$ cat src/rtl/vga_pkg.sv
// Shared timing constants and types for the 640x480@60 VGA raster path.
package vga_pkg;

  // Default 640x480@60 horizontal timing (pixel clocks)
  localparam int unsigned HVID  = 640;
  localparam int unsigned HFP   = 16;
  localparam int unsigned HSYNC = 96;
  localparam int unsigned HBP   = 48;

  // Default 640x480@60 vertical timing (lines)
  localparam int unsigned VVID  = 480;
  localparam int unsigned VFP   = 10;
  localparam int unsigned VSYNC = 2;
  localparam int unsigned VBP   = 33;

  // Derived totals for the default mode
  localparam int unsigned HTOTAL = HVID + HFP + HSYNC + HBP;
  localparam int unsigned VTOTAL = VVID + VFP + VSYNC + VBP;

  // Coordinate width and the largest total it can represent
  localparam int unsigned COORD_W   = 10;
  localparam int unsigned MAX_TOTAL = 1 << COORD_W;

  // Sync bundle handed to the colour generators
  typedef struct packed {
    logic hsync;
    logic vsync;
    logic video_on;
  } sync_t;

  localparam sync_t SYNC_IDLE = '{hsync: 1'b1, vsync: 1'b1, video_on: 1'b0};

endpackage

$ cat src/rtl/vga_axis_counter.sv
// Wrap counter for one raster axis: counts 0..TOTAL-1 while enabled and
// resets to the terminal value so the first enabled edge lands on 0.
module vga_axis_counter
  import vga_pkg::*;
#(
  parameter int unsigned W     = COORD_W,
  parameter int unsigned TOTAL = HTOTAL
) (
  input  logic         clk,
  input  logic         rst_n,
  input  logic         en,
  output logic [W-1:0] count,
  output logic [W-1:0] count_next_c,
  output logic         tc_c
);

  localparam logic [W-1:0] LAST = W'(TOTAL - 1);

  // Terminal count: this axis wraps on the next enabled edge
  assign tc_c = (count == LAST);

  // Next value: hold, increment, or wrap to zero
  always_comb begin
    count_next_c = count;
    if (en) begin
      count_next_c = tc_c ? '0 : count + W'(1);
    end
  end

  // Count register, parked on the terminal value in reset
  always_ff @(posedge clk or negedge rst_n) begin
    if (!rst_n) begin
      count <= LAST;
    end else begin
      count <= count_next_c;
    end
  end

endmodule

$ cat src/rtl/vga_timing_gen.sv
// Raster timing generator for the VGA pixel-coordinate interface.
// Optional build macro VGA_SYNC_DELAY_EN adds one pixel_en-gated register
// stage on hsync/vsync/video_on/load_enable to line them up with a colour
// stage that registers RGB one cycle after sampling the coordinates.
module vga_timing_gen
  import vga_pkg::*;
#(
  parameter int unsigned HVID  = vga_pkg::HVID,
  parameter int unsigned HFP   = vga_pkg::HFP,
  parameter int unsigned HSYNC = vga_pkg::HSYNC,
  parameter int unsigned HBP   = vga_pkg::HBP,
  parameter int unsigned VVID  = vga_pkg::VVID,
  parameter int unsigned VFP   = vga_pkg::VFP,
  parameter int unsigned VSYNC = vga_pkg::VSYNC,
  parameter int unsigned VBP   = vga_pkg::VBP
) (
  input  logic               clk_25,
  input  logic               rst_n,
  input  logic               pixel_en,
  output logic [COORD_W-1:0] horizontal_num,
  output logic [COORD_W-1:0] vertical_num,
  output logic               hsync,
  output logic               vsync,
  output logic               video_on,
  output logic               load_enable,
  output logic               frame_start,
  output logic               line_end
);

  localparam int unsigned H_TOTAL = HVID + HFP + HSYNC + HBP;
  localparam int unsigned V_TOTAL = VVID + VFP + VSYNC + VBP;

  // One spare bit so region ends equal to the total (1024) still compare
  localparam int unsigned CMP_W = COORD_W + 1;

  localparam logic [CMP_W-1:0] H_VID_END    = CMP_W'(HVID);
  localparam logic [CMP_W-1:0] H_SYNC_START = CMP_W'(HVID + HFP);
  localparam logic [CMP_W-1:0] H_SYNC_END   = CMP_W'(HVID + HFP + HSYNC);
  localparam logic [CMP_W-1:0] V_VID_END    = CMP_W'(VVID);
  localparam logic [CMP_W-1:0] V_SYNC_START = CMP_W'(VVID + VFP);
  localparam logic [CMP_W-1:0] V_SYNC_END   = CMP_W'(VVID + VFP + VSYNC);
  localparam logic [COORD_W-1:0] H_LAST     = COORD_W'(H_TOTAL - 1);

  // Refuse to elaborate a mode whose totals overflow the coordinate width
  if (H_TOTAL > MAX_TOTAL || V_TOTAL > MAX_TOTAL) begin : g_bad_timing
    $error("vga_timing_gen: HTOTAL/VTOTAL exceed coordinate range");
  end

  logic [COORD_W-1:0] h_next_c;
  logic [COORD_W-1:0] v_next_c;
  logic               h_tc_c;
  logic               v_tc_c;
  logic               v_en_c;
  logic [CMP_W-1:0]   h_ext_c;
  logic [CMP_W-1:0]   v_ext_c;

  sync_t sync_next_c;
  logic  frame_start_next_c;
  logic  line_end_next_c;

  sync_t sync_q;
  logic  blank_q;

  // Vertical axis steps only on the horizontal wrap
  assign v_en_c = pixel_en & h_tc_c;

  vga_axis_counter #(
    .W     (COORD_W),
    .TOTAL (H_TOTAL)
  ) u_h_cnt (
    .clk          (clk_25),
    .rst_n        (rst_n),
    .en           (pixel_en),
    .count        (horizontal_num),
    .count_next_c (h_next_c),
    .tc_c         (h_tc_c)
  );

  vga_axis_counter #(
    .W     (COORD_W),
    .TOTAL (V_TOTAL)
  ) u_v_cnt (
    .clk          (clk_25),
    .rst_n        (rst_n),
    .en           (v_en_c),
    .count        (vertical_num),
    .count_next_c (v_next_c),
    .tc_c         (v_tc_c)
  );

  // Decode the position the counters are about to present
  always_comb begin
    sync_next_c        = SYNC_IDLE;
    frame_start_next_c = 1'b0;
    line_end_next_c    = 1'b0;

    h_ext_c = {1'b0, h_next_c};
    v_ext_c = {1'b0, v_next_c};

    sync_next_c.video_on = (h_ext_c < H_VID_END) && (v_ext_c < V_VID_END);
    sync_next_c.hsync    = !((h_ext_c >= H_SYNC_START) && (h_ext_c < H_SYNC_END));
    sync_next_c.vsync    = !((v_ext_c >= V_SYNC_START) && (v_ext_c < V_SYNC_END));

    // (0,0) is only ever reached by the joint wrap out of the last pixel
    frame_start_next_c   = v_en_c & v_tc_c;
    line_end_next_c      = (h_next_c == H_LAST);
  end

  // Output registers, aligned with the counter registers
  always_ff @(posedge clk_25 or negedge rst_n) begin
    if (!rst_n) begin
      sync_q      <= SYNC_IDLE;
      blank_q     <= 1'b1;
      frame_start <= 1'b0;
      line_end    <= 1'b1;
    end else if (pixel_en) begin
      sync_q      <= sync_next_c;
      blank_q     <= ~sync_next_c.video_on;
      frame_start <= frame_start_next_c;
      line_end    <= line_end_next_c;
    end
  end

`ifdef VGA_SYNC_DELAY_EN
  sync_t sync_dly_q;
  logic  blank_dly_q;

  // Extra stage so sync/blanking track the registered colour pipeline
  always_ff @(posedge clk_25 or negedge rst_n) begin
    if (!rst_n) begin
      sync_dly_q  <= SYNC_IDLE;
      blank_dly_q <= 1'b1;
    end else if (pixel_en) begin
      sync_dly_q  <= sync_q;
      blank_dly_q <= blank_q;
    end
  end

  assign hsync       = sync_dly_q.hsync;
  assign vsync       = sync_dly_q.vsync;
  assign video_on    = sync_dly_q.video_on;
  assign load_enable = blank_dly_q;
`else
  assign hsync       = sync_q.hsync;
  assign vsync       = sync_q.vsync;
  assign video_on    = sync_q.video_on;
  assign load_enable = blank_q;
`endif

endmodule

$ cat config.mk
export PLATFORM = asap7
export DESIGN_NAME = vga_timing_gen
export DESIGN_NICKNAME = d
export VERILOG_FILES = /design/src/rtl/vga_pkg.sv /design/src/rtl/vga_axis_counter.sv /design/src/rtl/vga_timing_gen.sv
export SDC_FILE = /design/constraint.sdc
export NUM_CORES = 1
export LEC_CHECK = 0
export BUFFER_PORTS_ARGS = -buffer_cell BUFx2_ASAP7_75t_R
export CAP_MARGIN = 20
export CORE_MARGIN = 1.2
export CORE_UTILIZATION = 33
export CORNER = TC
export DETAILED_ROUTE_END_ITERATION = 10
export GPL_ROUTABILITY_DRIVEN = 0
export PLACE_DENSITY_LB_ADDON = 0.08
export SLEW_MARGIN = 20
export SYNTH_ARGS = -nofsm -noshare
export SYNTH_HDL_FRONTEND = slang
export SYNTH_SLANG_ARGS = --single-unit
$ cat constraint.sdc
# times in ps, capacitances in fF
create_clock -name clk_25 -period 320 [get_ports clk_25]
set_input_delay 16 -clock clk_25 [delete_from_list [all_inputs] [get_ports clk_25]]
set_output_delay 16 -clock clk_25 [all_outputs]
set_load 5 [all_outputs]
==> results of run 1 <==
## cell type report
type | instances | area [um2]
clock buffers | 4 | 0.394
fillers | 342 | 35.2
inverters | 32 | 1.49
multi-input cells | 87 | 10.5
flip-flops and latches | 26 | 9.86
well taps | 58 | 1.69
tie cells | 26 | 1.14
repair buffers | 47 | 3.63
## state kept, by name, summed over array words and instances, names as in the netlist
name and cells:
load_enable 1, vsync 1, u_v_cnt.count 10, frame_start 1
hsync 1, u_h_cnt.count 10, line_end 1, video_on 1
## cells in the mapped netlist (all sizes together), types with 3 or more instances
cell type and count:
NAND2 8, AND3 6, OR2 4, DFFASRHQN 26, AND4 4, BUF 7
OR3 6, AND5 3, OR5 4, OAI21 3, OA31 3, OR4 6
INV 32, XNOR2 12, AO22 3, AND2 5, NOR2 7, AO21 3
## cells by family after synthesis
group | Yosys count
buffers and inverters | 39
XOR/XNOR | 12
AO/OA/AOI/OAI | 19
flip-flops | 26
AND/OR/NAND/NOR | 56
other | 1
## worst paths after layout
| path | from | to | depth (start not counted) |
|---|---|---|---|
| max in group asynchronous | rst_n | u_v_cnt.count[4]$_DFF_PN0_ | 4 |
| worst min register to register | frame_start$_DFFE_PN0P_ | frame_start$_DFFE_PN0P_ | 1 |
| worst max register to register | u_h_cnt.count[6]$_DFF_PN0_ | vsync$_DFFE_PN1P_ | 6 |
| min in group clk_25 | pixel_en | u_h_cnt.count[0]$_DFF_PN1_ | 3 |
| worst min-delay path | rst_n | u_v_cnt.count[2]$_DFF_PN1_ | 3 |
| worst max-delay path | u_h_cnt.count[6]$_DFF_PN0_ | vsync$_DFFE_PN1P_ | 6 |
## metrics by stage
stage               std cells  setup TNS, ps  power [mW]  hold WS [ps]
floorplan                 178         -0.553       0.282         -10.7
global placement          269              0       0.329          41.8
detailed placement        269              0       0.331          42.8
CTS                       278              0       0.381          6.74
global route              280              0       0.399          7.44
finish                    280              0       0.384          7.23
## power by group through the flow
stage | clock network, mW | registers [mW] | logic [mW]
after floorplan | 0 | 0.139 | 0.143
after global placement | 0 | 0.145 | 0.184
after detailed placement | 0 | 0.146 | 0.185
after global routing | 0.0546 | 0.143 | 0.201
final | 0.0505 | 0.141 | 0.192
after CTS | 0.0519 | 0.143 | 0.187
## critical path, delay by kind of cell, from the launching register on
| family | cells | cell delay [ps] |
|---|---|---|
| compound gates | 1 | 29 |
| buf+inv | 1 | 22 |
| flops | 1 | 92 |
| simple gates | 4 | 153 |
## repair_timing
item                       4_1_cts  5_1_grt
hold buffers                     5        0
hold endpoints to repair        16        0
resized for setup                0        1
setup buffers                    0        2
setup endpoints to repair        0        3
## layer usage
layer | vias up | routed length, um
M5 | 0 | 11
M3 | 57 | 242
M6 | 0 | 0
M1 | 619 | -
M7 | - | 0
M4 | 16 | 28
M2 | 929 | 199
==> results.md, run 1 <==
- Max Cap Viol: 0
- M3 capacity usage during global routing: 11.1%
- Diodes inserted: 0
- Drt pass-1 iters: 2
- Total wire length: 481 um
- Final Util: 44.9%
- Post-synth top area share: 44.3%
- CP endpoint kind: flop
- F_max: 3210 MHz
- Via/cell ratio: 5.79
- XOR/XNOR Fraction of Synth Area: 8.65%
- Worst EP arrival: 350 ps
- Chip width: 10.6 um
- Vias in the first global route: 1529
- Starting Density: 34.8%
- FF-to-FF setup slack: 8 ps
- Maximum vdd ir drop: 2850 uV
- CP Launch Type: flop
- Placed cell area: 27.7 um2
- CP max stage delay: 92 ps
- Post-route minimum period: 312 ps
- Overall die area: 113 um2
- Clock share of power: 13.1%
- Leak Pwr: 19.7 nW
- GRT M4 Usage: 1.55%
- Cell Area, Synth: 22.2 um2
- Min-delay worst type: in -> async
- Via count: 1621
- Avg Cell Area, Syn: 0.145 um2
- Worst path slowest cell: DFFASRHQNx1
- Reg power frac: 36.8%
- Largest family of logic cells by synthesized area: simple AND/OR/NAND/NOR gates
- Status: finished clean
- CTS tree: built
- Crit Path Category: reg -> reg
- Hold Fails Final Rpt: 0
- Total CTS buffers: 3
- Die height: 10.6 um
- Setup Skew: 5.53 ps
- CP Cell Sequence: INVx2 -> OR4x1 -> OR5x1 -> AND3x1 -> NAND3x1 -> OA31x2
- Commonest cells after routing, fill and taps aside: BUFx2 (36), INVx1 (26), DFFASRHQNx1 (26), TIEHIx1 (26), BUFx3 (14)
- Worst-path clk slew: 47 ps
- Largest net degree at the start of global routing: 16
- # H-tree levels: 1
- CORE AREA: 63.8 um2
- Comb power frac: 50.1%
- Residual DRC: 0
- M2 Use GR: 12.1%
- DR WL/cell: 1.72 um
- Most common cell after layout, fill and taps aside: BUFx2
- Internal power: 214 uW
- Share of cells above drive strength 1: 38.3%
- Num ports: 29
- Mapped Cells: 153
- Slew @ Worst Pin: 94.4 ps
- Req. time, crit path: 358 ps
- Switching power: 170 uW
- DRT iter0 DRCs: 15
- Critical Path Fanout Max: 7
- Clock Path Buffers: 2
- Ranking of synthesized cells by area: DFFASRHQNx1 (44%), XNOR2x2 (8.7%), INVx1 (5.5%), NAND2x1 (3.1%), OA31x2 (2.9%)
- First-pass GRT wire length: 772 um
- Synth unique cells: 30
- Hpwl dp: 368 um
- RSZ-0062 raised after global routing: no
- Synth Warn #: 1
- I/O Buffers: 28
- Final setup violation count: 0
- FF+latch count, synth: 26
- Switching part of the total power: 44.4%
- Grt peak-use layer: M2
- DRT antenna net count: 0
- Most used DFF post-synth: DFFASRHQNx1
- Worst skew pair latency: 52 ps
- Root buffer cell: BUFx2
- NumNets Final: 226
- Layout area overhead: 28.8%
- Dpl ws: 2.92 ps
- Total GRT Usage: 5.37%
- Simple-gate area share of the yosys netlist: 24.8%
- Max Transition Viols Final: 0
- Gr ovfl total: 0
- Dominant cell type by area after synthesis: DFFASRHQNx1
- Post-synthesis sequential area ratio: 44.3%
- Post-route setup slack: 8.33 ps
- FP Rows: 29
- CTS sink count: 26
- Final Cycle Share: 97.4%
- Post-synthesis adder-cell area fraction: 0%
- Fin area: 28.7 um2
- Slew HR: 70.5%
- Async S/R FF share, synth: 100%
- Compound-Gate Fraction of Synth Area: 12.7%
- PD cells: 13400 nW/um2
No activity file was read; power rests on OpenSTA's default activity.
==> run 2, diff against run 1 <==
==> constraint.sdc (replaced) <==
# times in ps, capacitances in fF
create_clock -name clk_25 -period 320 [get_ports clk_25]
set_input_delay 64 -clock clk_25 [delete_from_list [all_inputs] [get_ports clk_25]]
set_output_delay 64 -clock clk_25 [all_outputs]
set_load 5 [all_outputs]
==> run 2 against run 1 <==
Compared with the run above: final cell count decreased by 1.1%; total power grew 0.12%; register-to-register slack about the same; die area unchanged; via count decreased by 0.37%; global-route usage down 0.22 points; hold slack gained 20 ps; non-clock buffer count is 3 lower; setup slack better by 0.50 ps; combinational power about the same; sequential cell count is the same; critical path depth is 2 higher; critical endpoint is now video_on$_DFFE_PN0P_; largest cell class unchanged.
==> results.md, run 2 (same netlist as run 1, synthesis figures left out) <==
- Status: finished clean (unchanged)
- CTS sink count: 26 (unchanged)
- CP delay by family, top: compound AO/OA/AOI/OAI gates (was simple AND/OR/NAND/NOR gates)
- M4 WL: 32 um (was 28 um)
- FF-to-FF End: video_on$_DFFE_PN0P_ (was vsync$_DFFE_PN1P_)
- Register-to-Register Path Depth: 8 (was 6)
- Die height: 10.6 um (unchanged)
- Total CTS buffers: 3 (unchanged)
- NumNets Final: 223 (was 226)
- DRT antenna net count: 0 (unchanged)
- Critical Path Fanout Max: 6 (was 7)
- Crit Path Category: reg -> reg (unchanged)
- Worst EP arrival: 348 ps (was 350 ps)
- Max Cap Viol: 0 (unchanged)
- CTS tree: built (unchanged)
- Hold Fails Final Rpt: 0 (unchanged)
- Slew @ Worst Pin: 138 ps (was 94.4 ps)
- Pwr Total: 385 uW (was 384 uW)
- Hpwl dp: 359 um (was 368 um)
- DR WL/cell: 1.62 um (was 1.72 um)
- Vias in the first global route: 1527 (was 1529)
- RSZ-0062 raised after global routing: no (unchanged)
- Commonest cells after routing, fill and taps aside: BUFx2 (31), DFFASRHQNx1 (26), TIEHIx1 (26) (was BUFx2 (36), INVx1 (26), DFFASRHQNx1 (26), TIEHIx1 (26), BUFx3 (14))
- Share of cells above drive strength 1: 37.4% (was 38.3%)
- DRT iter0 DRCs: 16 (was 15)
- # H-tree levels: 1 (unchanged)
- WL M3: 212 um (was 242 um)
- Leak Pwr: 19.5 nW (was 19.7 nW)
- # fillers: 371 (was 342)
- Slew HR: 56.9% (was 70.5%)
- Worst path slowest cell: DFFASRHQNx1 (unchanged)
- FP Rows: 29 (unchanged)
- Num ports: 29 (unchanged)
- CORE AREA: 63.8 um2 (unchanged)
- CP Cell Sequence: BUFx3 -> OR4x1 -> AND2x2 -> AO22x1 -> AOI21x1 -> INVx2 -> AOI221x1 -> AO32x1 (was INVx2 -> OR4x1 -> OR5x1 -> AND3x1 -> NAND3x1 -> OA31x2)
- Worst-path clk slew: 46 ps (was 47 ps)
- Final Cycle Share: 97.2% (was 97.4%)
- Gr ovfl total: 0 (unchanged)
- CP max stage delay: 79 ps (was 92 ps)
- Layout area overhead: 28.0% (was 28.8%)
- CP endpoint kind: flop (unchanged)
- Worst skew pair latency: 52 ps (about the same)
- Via/cell ratio: 5.83 (was 5.79)
- Largest net degree at the start of global routing: 27 (was 16)
- Hold-fix buffers, CTS: 0 (was 5)
- I/O Buffers: 28 (unchanged)
- FF-to-FF setup slack: 9 ps (was 8 ps)
- Final hold slack: 27.1 ps (was 7.23 ps)
- Starting Density: 34.8% (unchanged)
- Chip width: 10.6 um (unchanged)
- Clock Path Buffers: 2 (unchanged)
- Drt pass-1 iters: 2 (unchanged)
- Post-route minimum period: 311 ps (was 312 ps)
- Via count: 1615 (was 1621)
- Req. time, crit path: 356 ps (was 358 ps)
- Setup Skew: 4.60 ps (was 5.53 ps)
- Total GRT Usage: 5.16% (was 5.37%)
- CP bufs+invs: 2 (was 1)
- Biggest regs: u_h_cnt.count: 10 flops, u_v_cnt.count: 10 flops (unchanged)
- Residual DRC: 0 (unchanged)
- Most common cell after layout, fill and taps aside: BUFx2 (unchanged)
- Maximum vdd ir drop: 2480 uV (was 2850 uV)
- Final setup violation count: 0 (unchanged)
- Overall die area: 113 um2 (unchanged)
- First-pass GRT wire length: 743 um (was 772 um)
- PD cells: 13500 nW/um2 (was 13400 nW/um2)
- Min-delay worst type: in -> async (unchanged)
- Diodes inserted: 0 (unchanged)
- Total wire length: 449 um (was 481 um)
- F_max: 3210 MHz (about the same)
- Root buffer cell: BUFx2 (unchanged)
- Max Transition Viols Final: 0 (unchanged)
- DRT M2 WL: 191 um (was 199 um)
- CP Launch Type: flop (unchanged)
- Worst R2R Start: u_h_cnt.count[4]$_DFF_PN1_ (was u_h_cnt.count[6]$_DFF_PN0_)
run 2: changes by cell type in the layout (fill, tap and decap cells not counted):
cell / previous run / this run
INVx1: 26 / 25
BUFx3: 14 / 16
AND4x1: 3 / 4
INVx2: 6 / 7
AND4x2: 1 / 0
BUFx2: 36 / 31
run 2: metal layers:
| layer | part of all wire [%] | track usage, % | up-vias |
|---|---|---|---|
| M7 | 0 | 0 | - |
| M4 | 7.1 | 1.52 | 19 |
| M5 | 2.7 | 1.27 | 0 |
| M1 | - | - | 613 |
| M6 | 0 | 0 | 0 |
| M2 | 43 | 11.7 | 891 |
| M3 | 47 | 10.5 | 92 |
run 2: metrics by stage:
stage / TNS, ps / setup WS, ps / instances / instance area [um2] / util [%]
floorplan: -0.553 / -0.553 / 178 / 23.5 / -
global placement: 0 / 13.7 / 271 / 27.9 / 43.7
detailed placement: 0 / 7.41 / 271 / 27.9 / 43.7
CTS: 0 / 4.07 / 275 / 28.3 / 44.3
global route: 0 / 0.797 / 277 / 28.5 / 44.6
finish: 0 / 8.82 / 277 / 28.5 / 44.6
run 2: what timing repair did:
| item | CTS | global route |
|---|---|---|
| gates resized for setup | 0 | 1 |
| setup endpoints to repair | 0 | 3 |
| setup buffers | 0 | 2 |
run 2: how the worst max path moves through the flow:
stage	from	cells past startpoint	slack, ps	to
final	u_h_cnt.count[4]$_DFF_PN1_	8	9	video_on$_DFFE_PN0P_
after global routing	u_h_cnt.count[4]$_DFF_PN1_	8	0.8	video_on$_DFFE_PN0P_
after CTS	u_h_cnt.count[4]$_DFF_PN1_	8	4	video_on$_DFFE_PN0P_
after detailed placement	u_h_cnt.count[4]$_DFF_PN1_	8	7	load_enable$_DFFE_PN1P_
after global placement	u_h_cnt.count[6]$_DFF_PN0_	6	14	load_enable$_DFFE_PN1P_
after floorplan	u_h_cnt.count[1]$_DFF_PN1_	7	-0.6	vsync$_DFFE_PN1P_
run 2: final cells by class:
type                            count  area [um2]  share of cell area, %
Clock buffer                        4       0.394                   1.38
Inverter                           32        1.50                   5.27
Multi-Input combinational cell     87        10.5                   36.7
Sequential cell                    26        9.86                   34.6
Tap cell                           58        1.69                   5.94
Tie cell                           26        1.14                   3.99
Timing Repair Buffer               44        3.44                   12.1
run 2: power by group:
part | total, mW | internal, mW | leakage [nW] | switching, mW
clock | 0.0508 | 0.0203 | 0.443 | 0.0305
combinational | 0.194 | 0.0849 | 14.5 | 0.109
sequential | 0.140 | 0.110 | 4.63 | 0.0300
total | 0.385 | 0.215 | 19.5 | 0.169
==> run 3, diff against run 2 <==
- CORE_UTILIZATION: 33 -> 50
- CTS_BUF_LIST: default -> BUFx16f_ASAP7_75t_R
==> run 3 against run 2 <==
Compared with the run above: critical path depth is the same; die area shrank 27%; first-iteration DRC count grew 130%; register-to-register slack is essentially flat; via count shrank 1.1%; largest power group unchanged.
==> results.md, run 3 (same netlist as run 1, synthesis figures left out) <==
- Register-to-Register Path Depth: 8 (unchanged)
- Slew @ Worst Pin: 136 ps (was 138 ps)
- Slew HR: 57.4% (was 56.9%)
- Num ports: 29 (unchanged)
- DRT antenna net count: 0 (unchanged)
- Placed cell area: 27.4 um2 (was 27.9 um2)
- Worst EP arrival: 345 ps (was 348 ps)
- Final Cycle Share: 97.5% (was 97.2%)
- Total CTS buffers: 3 (unchanged)
- Commonest cells after routing, fill and taps aside: BUFx2 (28), DFFASRHQNx1 (26), TIEHIx1 (26) (was BUFx2 (31), DFFASRHQNx1 (26), TIEHIx1 (26))
- Gr ovfl total: 0 (unchanged)
- Hold Fails Final Rpt: 0 (unchanged)
- # H-tree levels: 1 (unchanged)
- Diodes inserted: 0 (unchanged)
- Via count: 1598 (was 1615)
- Max Cap Viol: 0 (unchanged)
- Req. time, crit path: 353 ps (was 356 ps)
- CTS sink count: 26 (unchanged)
- I/O Buffers: 28 (unchanged)
- Storage element area: 9.86 um2 (unchanged)
- Critical Path Fanout Max: 4 (was 6)
- Most common cell after layout, fill and taps aside: BUFx2 (unchanged)
- Dpl ws: 5.38 ps (was 7.41 ps)
- Status: finished clean (unchanged)
- Clock Path Buffers: 2 (unchanged)
- Final TNS setup: 0 ps (unchanged)
- Starting Density: 52.1% (was 34.8%)
- Multi-input gate area: 10.5 um2 (unchanged)
- DR WL/cell: 1.61 um (was 1.62 um)
- Final Util: 67.2% (was 44.6%)
- Min-delay worst type: in -> async (unchanged)
- Worst skew pair latency: 39 ps (was 52 ps)
- Setup Skew: 2.98 ps (was 4.60 ps)
- Layout area overhead: 29.0% (was 28.0%)
- Root buffer cell: BUFx16f (was BUFx2)
- F_max: 3200 MHz (was 3210 MHz)
- Leak Pwr: 20.5 nW (was 19.5 nW)
- Via/cell ratio: 6.03 (was 5.83)
- Final setup violation count: 0 (unchanged)
- # fillers: 240 (was 371)
- Post-route setup slack: 7.89 ps (was 8.82 ps)
- Largest net degree at the start of global routing: 27 (unchanged)
- Chip width: 9.07 um (was 10.6 um)
- Max Transition Viols Final: 0 (unchanged)
- Post-route minimum period: 312 ps (was 311 ps)
- Total wire length: 426 um (was 449 um)
- FP Rows: 24 (was 29)
- Maximum vdd ir drop: 4000 uV (was 2480 uV)
- CTS tree: built (unchanged)
- Overall die area: 82.3 um2 (was 113 um2)
- Hpwl dp: 334 um (was 359 um)
- PD cells: 15200 nW/um2 (was 13500 nW/um2)
- CP Launch Type: flop (unchanged)
- Die height: 9.07 um (was 10.6 um)
- Total GRT Usage: 6.89% (was 5.16%)
- CP endpoint kind: flop (unchanged)
- RSZ-0062 raised after global routing: no (unchanged)
- Worst-path clk slew: 13 ps (was 46 ps)
- Residual DRC: 0 (unchanged)
- Fin area: 28.7 um2 (was 28.5 um2)
- First-pass GRT wire length: 699 um (was 743 um)
- Share of cells above drive strength 1: 36.9% (was 37.4%)
- Biggest regs: u_h_cnt.count: 10 flops, u_v_cnt.count: 10 flops (unchanged)
- Drt pass-1 iters: 3 (was 2)
- NumNets Final: 221 (was 223)
- Crit Path Category: reg -> reg (unchanged)
- CORE AREA: 42.7 um2 (was 63.8 um2)
- Pwr Total: 435 uW (was 385 uW)
- Vias in the first global route: 1512 (was 1527)
- DRT iter0 DRCs: 37 (was 16)
-- run 3: changes by cell type in the layout (fill, tap and decap cells not counted) --
| cell | previous run | this run |
|---|---|---|
| BUFx16f | 0 | 3 |
| BUFx2 | 31 | 28 |
| BUFx3 | 16 | 13 |
| BUFx6f | 0 | 1 |
| BUFx8 | 1 | 0 |
| INVx2 | 7 | 8 |
-- run 3: through the flow --
step	std cells	hold slack, ps
floorplan	178	37.3
global placement	259	56.5
detailed placement	259	58.7
CTS	263	49.8
global route	265	50.5
finish	265	47.5
-- run 3: layer usage --
| metal | global-route usage [%] | routed length (um) | up-vias |
|---|---|---|---|
| M1 | - | - | 609 |
| M2 | 14.1 | 157 | 873 |
| M3 | 14.5 | 212 | 96 |
| M4 | 3.08 | 43 | 20 |
| M5 | 1.66 | 13 | 0 |
| M6 | 0 | 0 | 0 |
| M7 | 0 | 0 | - |
-- run 3: worst paths after layout --
path,start,end,slack [ps]
setup reg to reg,u_h_cnt.count[4]$_DFF_PN1_,load_enable$_DFFE_PN1P_,8
setup / recovery,u_h_cnt.count[4]$_DFF_PN1_,load_enable$_DFFE_PN1P_,8
hold / removal,rst_n,u_v_cnt.count[6]$_DFF_PN0_,47
max in group asynchronous,rst_n,u_h_cnt.count[2]$_DFF_PN1_,206
hold reg to reg,frame_start$_DFFE_PN0P_,frame_start$_DFFE_PN0P_,58
min in group clk_25,frame_start$_DFFE_PN0P_,frame_start$_DFFE_PN0P_,58
-- run 3: repair_timing --
action | CTS | global route
setup buffers | 0 | 2
setup endpoints to repair | 0 | 3
hold buffers | 0 | 0
gates resized for setup | 0 | 1
-- run 3: power breakdown --
part / total [mW] / switching [mW] / internal (mW)
sequential: 0.142 / 0.0307 / 0.112
clock: 0.102 / 0.0364 / 0.0659
combinational: 0.190 / 0.108 / 0.0825
total: 0.435 / 0.175 / 0.260
-- run 3: cell type report --
class,instances,area share [%]
tie,26,3.96
clock inverter,1,0.203
timing repair buffer,42,11.6
sequential,26,34.3
clock buffer,3,3.35
inverter,32,5.23
tap,48,4.88
multi-input combinational,87,36.4
-- run 3: worst max-delay path, cell delays in order (launching register included) --
cell	delay, ps
DFFASRHQNx1	74
BUFx3	31
OR4x1	47
AND2x2	25
AO22x1	27
AOI21x1	24
INVx2	17
AO221x1	35
OA31x2	25
